## src/rtl/pim_chunk_loader_if.sv

```systemverilog
// Memory-read port and tagged chunk stream of the PIM chunk loader.
interface pim_chunk_loader_if #(
  parameter int unsigned WIDTH = 32,
  parameter int unsigned LEN   = 10,
  parameter int unsigned UW    = 2
) ();
  logic             mem_rd_en;
  logic [LEN-1:0]   mem_addr;
  logic [WIDTH-1:0] mem_rdata;
  logic             out_valid;
  logic             out_ready;
  logic [WIDTH-1:0] out_data;
  logic [UW-1:0]    out_unit;
  logic             out_last;

  modport master (
    output mem_rd_en, mem_addr, out_valid, out_data, out_unit, out_last,
    input  mem_rdata, out_ready
  );
  modport slave (
    input  mem_rd_en, mem_addr, out_valid, out_data, out_unit, out_last,
    output mem_rdata, out_ready
  );
endinterface

```

## src/rtl/pim_chunk_loader.sv

```systemverilog
// Reads a square matrix from memory and streams it chunk by chunk, tagged with
// the destination PIM unit, through a 2-entry buffer.
module pim_chunk_loader #(
  parameter int unsigned WIDTH            = 32,
  parameter int unsigned LEN              = 10,
  parameter int unsigned MATRIX_SIZE      = 16,
  parameter int unsigned NUM_OF_PIM_UNITS = 4,
  parameter int unsigned GRID             = 2,
  parameter int unsigned CHUNK_SIZE       = 8,
  parameter int unsigned UW               = 2
) (
  input  logic               clk,
  input  logic               rst_n,
  input  logic               start,
  input  logic [LEN-1:0]     base_addr,
  output logic               busy,
  output logic               done,
  pim_chunk_loader_if.master bus
);
  localparam int unsigned   CW    = (CHUNK_SIZE > 1) ? $clog2(CHUNK_SIZE) : 1;
  localparam int unsigned   TOTAL = MATRIX_SIZE * MATRIX_SIZE;
  localparam int unsigned   TW    = $clog2(TOTAL + 1);
  localparam logic [CW-1:0] C_MAX = CW'(CHUNK_SIZE - 1);
  localparam logic [UW-1:0] U_MAX = UW'(NUM_OF_PIM_UNITS - 1);
  localparam logic [TW-1:0] T_MAX = TW'(TOTAL - 1);

  typedef enum logic [1:0] {IDLE, RUN, DONE} state_t;
  state_t state_q, state_d;

  logic [LEN-1:0]   base_q;
  logic [UW-1:0]    unit_q;
  logic [CW-1:0]    row_q, col_q;
  logic             rd_all_q;
  logic [TW-1:0]    beat_q;
  logic             pend_q;
  logic [UW-1:0]    pend_unit_q;
  logic             pend_last_q;
  logic [WIDTH-1:0] fifo_data_q [2];
  logic [UW-1:0]    fifo_unit_q [2];
  logic [1:0]       fifo_last_q;
  logic             wr_ptr_q, rd_ptr_q;
  logic [1:0]       count_q;

  logic             pop_c, last_pop_c, issue_c;
  logic [1:0]       occ_c;
  logic [31:0]      row_c, col_c;
  logic [LEN-1:0]   addr_c;

  always_ff @(posedge clk) begin : state_reg
    if (!rst_n) state_q <= IDLE;
    else        state_q <= state_d;
  end

  always_comb begin : next_state
    state_d = state_q;
    case (state_q)
      IDLE:    if (start) state_d = RUN;
      RUN:     if (last_pop_c) state_d = DONE;
      DONE:    state_d = IDLE;
      default: state_d = IDLE;
    endcase
  end

  // Issue only while buffered plus in-flight elements stay below two after this cycle's pop.
  always_comb begin : dp_comb
    pop_c      = (count_q != 2'd0) && bus.out_ready;
    last_pop_c = pop_c && (beat_q == T_MAX);
    occ_c      = count_q + {1'b0, pend_q} - {1'b0, pop_c};
    issue_c    = (state_q == RUN) && !rd_all_q && (occ_c < 2'd2);
    row_c      = (32'(unit_q) / GRID) * CHUNK_SIZE + 32'(row_q);
    col_c      = (32'(unit_q) % GRID) * CHUNK_SIZE + 32'(col_q);
    addr_c     = base_q + LEN'(row_c * MATRIX_SIZE + col_c);
  end

  always_comb begin : out_comb
    busy          = (state_q == RUN);
    done          = (state_q == DONE);
    bus.mem_rd_en = issue_c;
    bus.mem_addr  = issue_c ? addr_c : '0;
    bus.out_valid = (count_q != 2'd0);
    bus.out_data  = fifo_data_q[rd_ptr_q];
    bus.out_unit  = fifo_unit_q[rd_ptr_q];
    bus.out_last  = fifo_last_q[rd_ptr_q];
  end

  always_ff @(posedge clk) begin : dp_reg
    if (!rst_n) begin
      base_q      <= '0;
      unit_q      <= '0;
      row_q       <= '0;
      col_q       <= '0;
      rd_all_q    <= 1'b0;
      beat_q      <= '0;
      pend_q      <= 1'b0;
      pend_unit_q <= '0;
      pend_last_q <= 1'b0;
      for (int k = 0; k < 2; k++) begin
        fifo_data_q[k] <= '0;
        fifo_unit_q[k] <= '0;
      end
      fifo_last_q <= '0;
      wr_ptr_q    <= 1'b0;
      rd_ptr_q    <= 1'b0;
      count_q     <= '0;
    end else begin
      if (state_q == IDLE && start) begin
        base_q   <= base_addr;
        unit_q   <= '0;
        row_q    <= '0;
        col_q    <= '0;
        rd_all_q <= 1'b0;
        beat_q   <= '0;
      end
      // Read cursor walks column, then row, then unit.
      if (issue_c) begin
        col_q <= col_q + CW'(1);
        if (col_q == C_MAX) begin
          col_q <= '0;
          row_q <= row_q + CW'(1);
          if (row_q == C_MAX) begin
            row_q  <= '0;
            unit_q <= unit_q + UW'(1);
            if (unit_q == U_MAX) rd_all_q <= 1'b1;
          end
        end
      end
      pend_q      <= issue_c;
      pend_unit_q <= unit_q;
      pend_last_q <= (row_q == C_MAX) && (col_q == C_MAX);
      if (pend_q) begin
        fifo_data_q[wr_ptr_q] <= bus.mem_rdata;
        fifo_unit_q[wr_ptr_q] <= pend_unit_q;
        fifo_last_q[wr_ptr_q] <= pend_last_q;
        wr_ptr_q              <= ~wr_ptr_q;
      end
      if (pop_c) begin
        rd_ptr_q <= ~rd_ptr_q;
        beat_q   <= beat_q + TW'(1);
      end
      count_q <= count_q + {1'b0, pend_q} - {1'b0, pop_c};
    end
  end
endmodule

```

## src/flat_wrapper.sv

```systemverilog
// flat-port wrapper written by rule: the top's interface ports become plain ports
module pim_chunk_loader_flat 
#(
  parameter int unsigned WIDTH            = 32,
  parameter int unsigned LEN              = 10,
  parameter int unsigned MATRIX_SIZE      = 16,
  parameter int unsigned NUM_OF_PIM_UNITS = 4,
  parameter int unsigned GRID             = 2,
  parameter int unsigned CHUNK_SIZE       = 8,
  parameter int unsigned UW               = 2
)
  (clk, rst_n, start, base_addr, busy, done, bus_mem_rd_en, bus_mem_addr, bus_out_valid, bus_out_data, bus_out_unit, bus_out_last, bus_mem_rdata, bus_out_ready);
  pim_chunk_loader_if #(.WIDTH(WIDTH), .LEN(LEN), .UW(UW)) bus_i ();
  input  logic clk;
  input  logic rst_n;
  input  logic start;
  input  logic [LEN-1:0] base_addr;
  output logic busy;
  output logic done;
  output wire logic [$bits(bus_i.mem_rd_en)-1:0] bus_mem_rd_en;
  output wire logic [$bits(bus_i.mem_addr)-1:0] bus_mem_addr;
  output wire logic [$bits(bus_i.out_valid)-1:0] bus_out_valid;
  output wire logic [$bits(bus_i.out_data)-1:0] bus_out_data;
  output wire logic [$bits(bus_i.out_unit)-1:0] bus_out_unit;
  output wire logic [$bits(bus_i.out_last)-1:0] bus_out_last;
  input wire logic [$bits(bus_i.mem_rdata)-1:0] bus_mem_rdata;
  input wire logic [$bits(bus_i.out_ready)-1:0] bus_out_ready;
  assign bus_mem_rd_en = bus_i.mem_rd_en;
  assign bus_mem_addr = bus_i.mem_addr;
  assign bus_out_valid = bus_i.out_valid;
  assign bus_out_data = bus_i.out_data;
  assign bus_out_unit = bus_i.out_unit;
  assign bus_out_last = bus_i.out_last;
  assign bus_i.mem_rdata = bus_mem_rdata;
  assign bus_i.out_ready = bus_out_ready;
  pim_chunk_loader #(.WIDTH(WIDTH), .LEN(LEN), .MATRIX_SIZE(MATRIX_SIZE), .NUM_OF_PIM_UNITS(NUM_OF_PIM_UNITS), .GRID(GRID), .CHUNK_SIZE(CHUNK_SIZE), .UW(UW)) u_core (.clk(clk), .rst_n(rst_n), .start(start), .base_addr(base_addr), .busy(busy), .done(done), .bus(bus_i));
endmodule
```

## config.mk

```make
export PLATFORM = asap7
export DESIGN_NAME = pim_chunk_loader_flat
export DESIGN_NICKNAME = d
export VERILOG_FILES = /design/src/rtl/pim_chunk_loader_if.sv /design/src/rtl/pim_chunk_loader.sv /design/src/flat_wrapper.sv
export SDC_FILE = /design/constraint.sdc
export NUM_CORES = 1
export LEC_CHECK = 0
export BUFFER_PORTS_ARGS = -buffer_cell BUFx2_ASAP7_75t_R
export CAP_MARGIN = 25
export CORE_AREA = 1.5 1.5 12.8 17.5
export CORNER = BC
export DETAILED_ROUTE_END_ITERATION = 12
export DIE_AREA = 0 0 14.3 19
export PLACE_DENSITY = 0.71
export SYNTH_ARGS = -nofsm -noshare
export SYNTH_HDL_FRONTEND = slang
export SYNTH_SLANG_ARGS = --single-unit
```

## constraint.sdc

```tcl
# times in ps, capacitances in fF
create_clock -name clk -period 310 [get_ports clk]
set_input_delay 77.5 -clock clk [delete_from_list [all_inputs] [get_ports clk]]
set_output_delay 77.5 -clock clk [all_outputs]
set_load 10 [all_outputs]
```

==> results.md, run 1 <==
- WS Path Type: reg -> out
- Post-layout util: 0.5037
- Post-Layout Cell Count: 788
- Worst slack, placed: 2.474 ps
- Die X: 14.30 microns
- Gr busiest metal: M2
- Fmax: 3003 MHz
- Minimum clock period: 333.0 ps
- Vias: 5197
- Hpwl dp: 1066 microns
- Synthesized-area fraction occupied by adder cells: 0.009703
- Vias/cell: 6.595
- Clock power frac: 0.304
- CP endpoint kind: output port
- Syn Area/Cell: 0.1318 sq um
- Post-DRT Antenna Nets: 0
- Num rows: 58
- Die area: 271.7 sq um
- Multi-input logic area: 35.97 sq um
- RSZ-0062 raised after global routing: yes
- Global routing usage on M4: 0.02170
- Internal power: 0.8698 mW
- Compound-Gate Fraction of Synth Area: 0.2796
- CTS Buf Count: 9
- Clock latency on the worst-skew pair: 51 ps
- LEAKAGE: 58.19 nW
- Layout cell share with drive strength beyond 1: 0.4211
- Sequential fraction of the synthesis area: 0.4231
- Clk root buf: BUFx4
- CTS sink count: 109
- Rel. slew slack: 0.6974
- CORE AREA: 176.7 sq um
- M3 usage: 0.1387
- CTS H-Tree Depth: 3
- Vias in the first global route: 4970
- Comb pwr share: 0.252
- CTS tree: built
- Sw power: 0.4164 mW
- Power Density: 14450 mW/mm^2
- Largest net degree at the start of global routing: 39
- Final wirelength: 1505 microns
- Final setup margin: -22.99 ps
- HP Class: in -> reg
- Clock slew at reported path FFs: 25 ps
- Final setup fails: 6
- Post-DR wirelength/cell: 1.910 microns
- Pre-antenna DRT Iters: 4
- Yosys cell types: 35
- Flops & latches, synth: 109
- Final nets: 714
- Final slew viol count: 0
- First-pass GRT wire length: 2411 microns
- Nature of the critical path startpoint: flop
- YS warnings: 1
- Mapped cell area: 75.13 sq um
- Clock Path Buffers: 2
- Clock Skews: 3.997 ps
- Hold_ws: 36.09 ps
- Fillers: 860
- Simple-gate share of the synthesized area: 0.1523
- Chip height: 19 microns
- WP data arrival: 255 ps
- Slew @ Worst Pin: 96.83 ps
- Area grow syn2layout: 18.49%
- First DRT Iteration DRCs: 106
- GP Congestion: 0.5070
- Placed cell count: 759
- Seq pwr share: 0.445
- Final hold vios: 0
- Required @ worst endpoint: 233 ps
- Run status: finished with violations
- Syn Nets: 617
- Global routing usage on M2: 0.1417
- Number of inserted diodes: 0
- Switching share of power: 0.3238
- PortBufs: 94
- IO Count: 95
- Register area: 31.90 sq um
- Largest family of logic cells by synthesized area: compound AO/OA/AOI/OAI gates
- Crit Path Max Fanout: 3
- DRC viols: 0
- Gate count of the mapped netlist: 570
- Starting Density: 0.4251
- Failing checks: setup timing
- Crit share post-route: 1.074
- GRT Total Usage: 0.06652
- XOR/XNOR Fraction of Synth Area: 0.03415
- Worst VDD drop: 7.630 mV
- Grt ovf: 0
- Max Cap Viol: 0
-- flip-flops by register name, indices dropped and copies added, names as in the netlist, 3 cells and up, named ones only --
signal,count
u_core.col_q,3
u_core.beat_q,9
u_core.row_q,3
u_core.fifo_data_q,64
u_core.fifo_unit_q,4
u_core.base_q,10
-- logic make-up after synthesis --
family,after synthesis
buffers and inverters,137
flip-flops,109
XOR/XNOR,16
AO/OA/AOI/OAI,179
AND/OR/NAND/NOR,124
adder cells (fa/ha/maj),5
-- per-layer routing --
metal  vias to the layer above  wire, microns
M7                           -              0
M6                           0              0
M5                           0             52
M4                          48            110
M3                         231            759
M2                        2814            583
M1                        2104              -
-- cell usage after synthesis --
| master | instances | share of area |
|---|---|---|
| XNOR2x2 | 8 | 0.017 |
| OA21x2 | 58 | 0.079 |
| AND4x2 | 2 | 0.0031 |
| FAx1 | 1 | 0.0027 |
| AND2x2 | 21 | 0.024 |
| AOI221x1 | 1 | 0.0027 |
| AO21x1 | 15 | 0.017 |
| AO221x1 | 1 | 0.0019 |
| OR3x1 | 3 | 0.0035 |
| OA222x2 | 1 | 0.0023 |
| BUFx2 | 35 | 0.034 |
| AND4x1 | 2 | 0.0027 |
| INVx1 | 97 | 0.056 |
| OA211x2 | 18 | 0.028 |
| NOR3x1 | 3 | 0.0064 |
| NAND3x1 | 2 | 0.0043 |
| OR2x2 | 6 | 0.0070 |
| AO22x1 | 71 | 0.12 |
| NAND2x2 | 1 | 0.0019 |
| NOR2x1 | 8 | 0.0093 |
| BUFx12f | 1 | 0.0035 |
| XOR2x2 | 8 | 0.017 |
| OR4x1 | 2 | 0.0027 |
| OAI22x1 | 3 | 0.0058 |
| AND3x1 | 21 | 0.024 |
| OR5x1 | 2 | 0.0031 |
| DFFHQNx1 | 109 | 0.42 |
| OAI21x1 | 4 | 0.0062 |
| BUFx6f | 3 | 0.0058 |
| MAJx2 | 4 | 0.0070 |
| AO31x2 | 1 | 0.0031 |
| INVx5 | 1 | 0.0014 |
| AOI21x1 | 3 | 0.0047 |
| NAND2x1 | 51 | 0.059 |
| AO32x1 | 3 | 0.0047 |
-- critical path: stages (launching register included) --
cell      delay (ps)
DFFHQNx1          44
NOR2x1            15
FAx1              25
MAJx2             23
MAJx2             20
NOR3x1            15
OA211x2           24
AO21x1            19
BUFx6f            17
-- what timing repair did --
item	CTS	global route
resized for setup	37	6
setup buffers	11	2
endpoints found under the setup margin	9	9
pin swaps	10	6
hold buffers	0	0
-- placed cells by master (no fill, tap or decap), types with 4 or more instances in the layout --
| cell | netlist | layout |
|---|---|---|
| BUFx2 | 35 | 86 |
| BUFx6f | 3 | 8 |
| NOR2x1 | 8 | 8 |
| AO22x1 | 71 | 70 |
| XOR2x2 | 8 | 8 |
| OA211x2 | 18 | 18 |
| MAJx2 | 4 | 4 |
| AO21x1 | 15 | 15 |
| OR2x2 | 6 | 6 |
| BUFx3 | 0 | 28 |
| NAND2x1 | 51 | 51 |
| XNOR2x2 | 8 | 8 |
| AND3x1 | 21 | 20 |
| DFFHQNx1 | 109 | 101 |
| BUFx4 | 0 | 9 |
| INVx1 | 97 | 95 |
| AND2x2 | 21 | 18 |
| OA21x2 | 58 | 58 |
| DFFHQNx2 | 0 | 8 |
| OAI21x1 | 4 | 4 |
-- power by group through the flow --
| stage | sequential [mW] | combinational (mW) | clock, mW |
|---|---|---|---|
| 2_1_floorplan | 0.586 | 0.262 | 0 |
| 3_3_place_gp | 0.593 | 0.314 | 0 |
| 3_5_place_dp | 0.594 | 0.315 | 0 |
| 4_1_cts | 0.572 | 0.324 | 0.396 |
| 5_1_grt | 0.574 | 0.335 | 0.410 |
| 6_report | 0.572 | 0.324 | 0.391 |
-- cell type report --
class | count | area share
inverter | 98 | 0.04913
multi-input combinational | 324 | 0.4040
sequential | 109 | 0.3583
tap | 116 | 0.03800
clock buffer | 12 | 0.02276
clock inverter | 4 | 0.007861
timing repair buffer | 125 | 0.1199
-- through the flow --
| stage | setup TNS, ps | cell area, sq um | power (mW) |
|---|---|---|---|
| 2_1_floorplan | 0 | 75.13 | 0.8485 |
| 3_3_place_gp | 0 | 83.82 | 0.9066 |
| 3_5_place_dp | 0 | 83.82 | 0.9088 |
| 4_1_cts | -93.83 | 88.69 | 1.293 |
| 5_1_grt | -142.7 | 89.03 | 1.319 |
| 6_report | -89.35 | 89.03 | 1.286 |
-- path summary, 6_finish.rpt --
check / depth (start not counted) / endpoint / start / slack [ps]
setup reg to reg: 7 / u_core.row_q[2]$_SDFF_PN0_ / u_core.count_q[1]$_SDFF_PN0_ / 111
hold / removal: 2 / u_core.fifo_data_q[1][9]$_SDFFCE_PN0P_ / bus_mem_rdata[9] / 36
setup / recovery: 8 / bus_mem_addr[9] / u_core.base_q[0]$_SDFFE_PN0P_ / -23
hold reg to reg: 2 / u_core.fifo_unit_q[1][1]$_SDFFCE_PN0P_ / u_core.pend_unit_q[1]$_SDFF_PN0_ / 40
Note: power is estimated with default switching activity, not from simulation.
==> run 2: changes to the inputs <==
Settings changed: PLACE_DENSITY 0.71 to unset, PLACE_DENSITY_LB_ADDON set to 0.08.
==> run 2 against run 1 <==
Via count shrank 2.4%. Wire length is 1.7% higher. Utilization down 0.33 points. Total power fell by 4.7%. Register-to-register slack barely moved. Worst setup slack got worse by 0.79 ps. Sequential cell count unchanged. Global-route usage is 0.21 points higher. Cell area decreased by 0.66%. The flow still finishes with violations (setup timing). Sequential power about the same. Final cell count rose by 0.13%.
==> results.md, run 2 (synthesized netlist as in run 1, its figures left out) <==
- Run status: finished with violations
- Failing checks: setup timing
- Final slew viol count: 0
- M2 WL: 612 microns
- Required @ worst endpoint: 233 ps
- IO Count: 95
- Die X: 14.30 microns
- Final hold vios: 0
- Hpwl dp: 1073 microns
- GP Congestion: 0.5145
- Slew @ Worst Pin: 81.45 ps
- Fmax: 2996 MHz
- DRC viols: 0
- Grt ovf: 0
- Commonest cells after routing, fill and taps aside: DFFHQNx1, INVx1, BUFx2, AO22x1, OA21x2
- Crit share post-route: 1.077
- CTS H-Tree Depth: 3
- Number of inserted diodes: 0
- M4 Wirelength: 77 microns
- Starting Density: 0.4251
- CP endpoint kind: output port
- Num rows: 58
- Clock Skews: 4.637 ps
- Layout cell share with drive strength beyond 1: 0.4190
- Final wirelength: 1530 microns
- Minimum clock period: 333.8 ps
- Rel. slew slack: 0.7455
- Biggest regs: u_core.fifo_data_q (64), u_core.base_q (10), u_core.beat_q (9)
- Biggest register: u_core.fifo_data_q
- Crit Path Max Fanout: 3
- Hold_buf cts: 0
- Max reg flops: 64
- First DRT Iteration DRCs: 100
- PortBufs: 94
- Clock latency on the worst-skew pair: 53 ps
- Clock slew at reported path FFs: 25 ps
- Post-DR wirelength/cell: 1.939 microns
- Chip height: 19 microns
- RSZ-0062 raised after global routing: yes
- Vias/cell: 6.430
- M3 WL: 776 microns
- Worst VDD drop: 9.601 mV
- HP Class: in -> reg
- CTS tree: built
- First-pass GRT wire length: 2462 microns
- Pre-antenna DRT Iters: 2
- Die area: 271.7 sq um
- Clock Path Buffers: 2
- Sum Neg Setup Slack: -93.71 ps
- GRT Total Usage: 0.06864
- Clk root buf: BUFx4
- Final setup margin: -23.78 ps
- Commonest non-fill, non-tap cell in the layout: DFFHQNx1
- Final nets: 715
- WS Path Type: reg -> out
- Reg2Reg Setup Slack: 111 ps
- Power Density: 13870 mW/mm^2
- Final setup fails: 7
- WP data arrival: 256 ps
- CORE AREA: 176.7 sq um
- Area grow syn2layout: 17.72%
- Max Cap Viol: 0
- CTS sink count: 109
- Post-DRT Antenna Nets: 0
- Vias in the first global route: 5027
- Hold_ws: 35.87 ps
- LEAKAGE: 57.92 nW
- CTS Buf Count: 9
- Vias: 5073
- Fillers: 914
- Nature of the critical path startpoint: flop
- Largest net degree at the start of global routing: 39
-- run 2: power by group --
part / switching, mW / internal, mW
combinational: 0.201 / 0.127
clock: 0.199 / 0.130
sequential: 0.0165 / 0.552
-- run 2: metrics by stage --
step / worst slack, ps / utilization / instance area [sq um] / instances / total power, mW
4_1_cts: -25.05 / 0.4977 / 87.96 / 786 / 1.235
3_5_place_dp: -3.942 / 0.4733 / 83.65 / 757 / 0.9086
3_3_place_gp: -1.644 / 0.4733 / 83.65 / 757 / 0.9071
5_1_grt: -32.38 / 0.5004 / 88.44 / 789 / 1.262
6_report: -23.78 / 0.5004 / 88.44 / 789 / 1.226
2_1_floorplan: 3.868 / - / 75.13 / 570 / 0.8485
-- run 2: metal layers --
layer / global-route usage / vias up / share of wire
M3: 0.1475 / 184 / 0.51
M7: 0 / - / 0
M6: 0 / 0 / 0
M2: 0.1416 / 2719 / 0.40
M1: - / 2106 / -
M5: 0.02470 / 0 / 0.042
M4: 0.01856 / 64 / 0.050
-- run 2: final timing paths --
path / from / end / depth (start not counted)
hold / removal: bus_mem_rdata[24] / u_core.fifo_data_q[1][24]$_SDFFCE_PN0P_ / 2
setup reg to reg: u_core.pend_q$_SDFF_PN0_ / u_core.row_q[2]$_SDFF_PN0_ / 7
hold reg to reg: u_core.pend_unit_q[1]$_SDFF_PN0_ / u_core.fifo_unit_q[1][1]$_SDFFCE_PN0P_ / 2
setup / recovery: u_core.col_q[0]$_SDFFE_PN0P_ / bus_mem_addr[9] / 8
-- run 2: worst max-delay path: stages (launching register included) --
cell and delay, ps:
DFFHQNx1 44, NOR2x1 15, FAx1 25, MAJx2 23
MAJx2 21, NOR3x1 15, OA211x2 24, AO21x1 18
BUFx6f 17
-- run 2: what timing repair did --
action,4_1_cts,5_1_grt
endpoints found under the setup margin,9,16
cloned,0,0
setup buffers,13,4
resized for setup,37,9
pin swaps,10,12
-- run 2: final cells by class --
| type | instances | area (sq um) | share of cell area |
|---|---|---|---|
| inverter | 98 | 4.374 | 0.04946 |
| multi-input combinational | 324 | 35.97 | 0.4067 |
| tap | 116 | 3.383 | 0.03825 |
| clock buffer | 10 | 1.356 | 0.01533 |
| sequential | 109 | 31.89 | 0.3605 |
| clock inverter | 6 | 0.6415 | 0.007254 |
| timing repair buffer | 126 | 10.83 | 0.1225 |
==> run 3: changes to the inputs <==
Settings changed: SKIP_CTS_REPAIR_TIMING set to 1.
Clock period 310 ps to 390 ps, I/O delays scaled along.
==> run 3 against run 2 <==
The run now ends clean. Wire length down 1.7%. Cell area down 4.1%. Worst setup slack better by 33 ps. Sequential power down 20%. Clock power down 20%. Die area unchanged. Utilization down 2.0 points. Via count down 1.4%. Sequential share of layout area up 1.5 points. Non-clock buffer count down 27. Sequential cell count unchanged. Final cell count down 3.4%. Critical endpoint is now bus_mem_addr[8]. Highest routed layer unchanged.
==> results.md, run 3 (synthesized netlist as in run 1, its figures left out) <==
- Grt ovf: 0
- Slew @ Worst Pin: 107.3 ps
- GP Congestion: 0.5107
- Post-DR wirelength/cell: 1.974 microns
- Clock Skews: 3.642 ps
- CORE AREA: 176.7 sq um
- Die X: 14.30 microns
- HP Class: reg -> reg
- Die area: 271.7 sq um
- PortBufs: 94
- CTS Buf Count: 9
- Crit Path Max Fanout: 6
- CTS tree: built
- Pre-antenna DRT Iters: 4
- CP peak stage delay: 54 ps
- Clock latency on the worst-skew pair: 52 ps
- Final wirelength: 1504 microns
- Commonest cells after routing, fill and taps aside: DFFHQNx1, INVx1, BUFx2, AO22x1, OA21x2
- Post-DRT Antenna Nets: 0
- Crit share post-route: 0.9764
- Comb pwr share: 0.254
- Slowest cell on crit path: DFFHQNx2
- Max reg flops: 64
- Total power: 0.9625 mW
- Worst VDD drop: 5.335 mV
- Vias/cell: 6.566
- Clock slew at reported path FFs: 24 ps
- Area grow syn2layout: 12.92%
- Clock Path Buffers: 2
- Biggest regs: u_core.fifo_data_q (64), u_core.base_q (10), u_core.beat_q (9)
- Power Density: 11340 mW/mm^2
- Vias: 5003
- Hpwl dp: 1026 microns
- Starting Density: 0.4251
- Max Cap Viol: 0
- Final setup fails: 0
- Final hold vios: 0
- Final nets: 688
- First DRT Iteration DRCs: 89
- Num rows: 58
- Sw power: 0.3293 mW
- Placed cell count: 746
- Biggest register: u_core.fifo_data_q
- IO Count: 95
- Clock power frac: 0.273
- CP endpoint kind: output port
- Sum Neg Setup Slack: 0 ps
- Internal power: 0.6331 mW
- WP data arrival: 283 ps
- Fmax: 2626 MHz
- GRT Total Usage: 0.06680
- Post-layout util: 0.4800
- Layout cell share with drive strength beyond 1: 0.3824
- DRC viols: 0
- CTS sink count: 109
- First-pass GRT wire length: 2394 microns
- Final slew viol count: 0
- Nature of the critical path startpoint: flop
- RSZ-0062 raised after global routing: no
- Chip height: 19 microns
- CTS H-Tree Depth: 3
- LEAKAGE: 51.95 nW
- Switching share of power: 0.3421
- Required @ worst endpoint: 293 ps
- CP cell instances: INVx1 -> FAx1 -> MAJx2 -> MAJx2 -> OA21x2 -> OA211x2 -> OA21x2 -> BUFx2
- Post-Layout Cell Count: 762
- Seq pwr share: 0.473
- Largest net degree at the start of global routing: 53
- Number of inserted diodes: 0
- WS Path Type: reg -> out
- Rel. slew slack: 0.6648
- Run status: complete, no violations
- Fillers: 901
- Vias in the first global route: 4847
- Hold_ws: 40.52 ps
- Clk root buf: BUFx4
- Commonest non-fill, non-tap cell in the layout: DFFHQNx1
- Minimum clock period: 380.8 ps
run 3: cell types whose count changed in the layout (fill, tap and decap cells not counted), moves of 2 or more:
| cell | change |
|---|---|
| AND2x2 | +3 |
| INVx6 | -2 |
| BUFx2 | +9 |
| DFFHQNx1 | +3 |
| DFFHQNx2 | -2 |
| BUFx6f | -8 |
| BUFx3 | -25 |
| BUFx12f | -3 |
| AND2x4 | -3 |
| INVx1 | +2 |
| INVx2 | -2 |
run 3: area by class of cell:
cell class                      count  area (sq um)  share of cell area
Inverter                           98         4.345             0.05121
Timing Repair Buffer               99         7.348             0.08661
Clock inverter                      6        0.8311            0.009795
Multi-Input combinational cell    324         35.75              0.4214
Clock buffer                       10         1.356             0.01598
Sequential cell                   109         31.83              0.3751
Tap cell                          116         3.383             0.03987
run 3: final timing paths:
| check | from | end | slack (ps) | depth (start not counted) |
|---|---|---|---|---|
| worst min-delay path | u_core.pend_unit_q[1]$_SDFF_PN0_ | u_core.fifo_unit_q[1][1]$_SDFFCE_PN0P_ | 41 | 2 |
| worst max register to register | u_core.pend_q$_SDFF_PN0_ | u_core.row_q[2]$_SDFF_PN0_ | 184 | 6 |
| worst max-delay path | u_core.col_q[1]$_SDFFE_PN0P_ | bus_mem_addr[8] | 9 | 8 |
| worst min register to register | u_core.pend_unit_q[1]$_SDFF_PN0_ | u_core.fifo_unit_q[1][1]$_SDFFCE_PN0P_ | 41 | 2 |
run 3: per-layer routing:
layer | GRT usage | wire (microns) | vias up
M7 | 0 | 0 | -
M5 | 0.02263 | 61 | 0
M3 | 0.1400 | 757 | 203
M4 | 0.01941 | 81 | 61
M6 | 0 | 0 | 0
M1 | - | - | 2052
M2 | 0.1421 | 602 | 2687
run 3: metrics by stage:
stage	instance area, sq um	worst slack (ps)
final	84.84	9.223
after global routing	84.84	0.3128
after CTS	84.81	5.314
after detailed placement	82.62	34.63
after global placement	82.62	35.88
after floorplan	75.13	43.87
run 3: worst max-delay path: cells and delay by family, from the launching register on:
| family | cells | cell delay, ps |
|---|---|---|
| DFF | 1 | 54 |
| AOI/OAI and AO/OA | 3 | 58 |
| buffers and inverters | 2 | 45 |
| adders and majority gates | 3 | 72 |
run 3: power groups by stage:
stage          sequential (mW)  combinational (mW)  clock [mW]
2_1_floorplan            0.466               0.208           0
3_3_place_gp             0.473               0.245           0
3_5_place_dp             0.473               0.246           0
4_1_cts                  0.456               0.247       0.267
5_1_grt                  0.457               0.253       0.279
6_report                 0.456               0.244       0.263
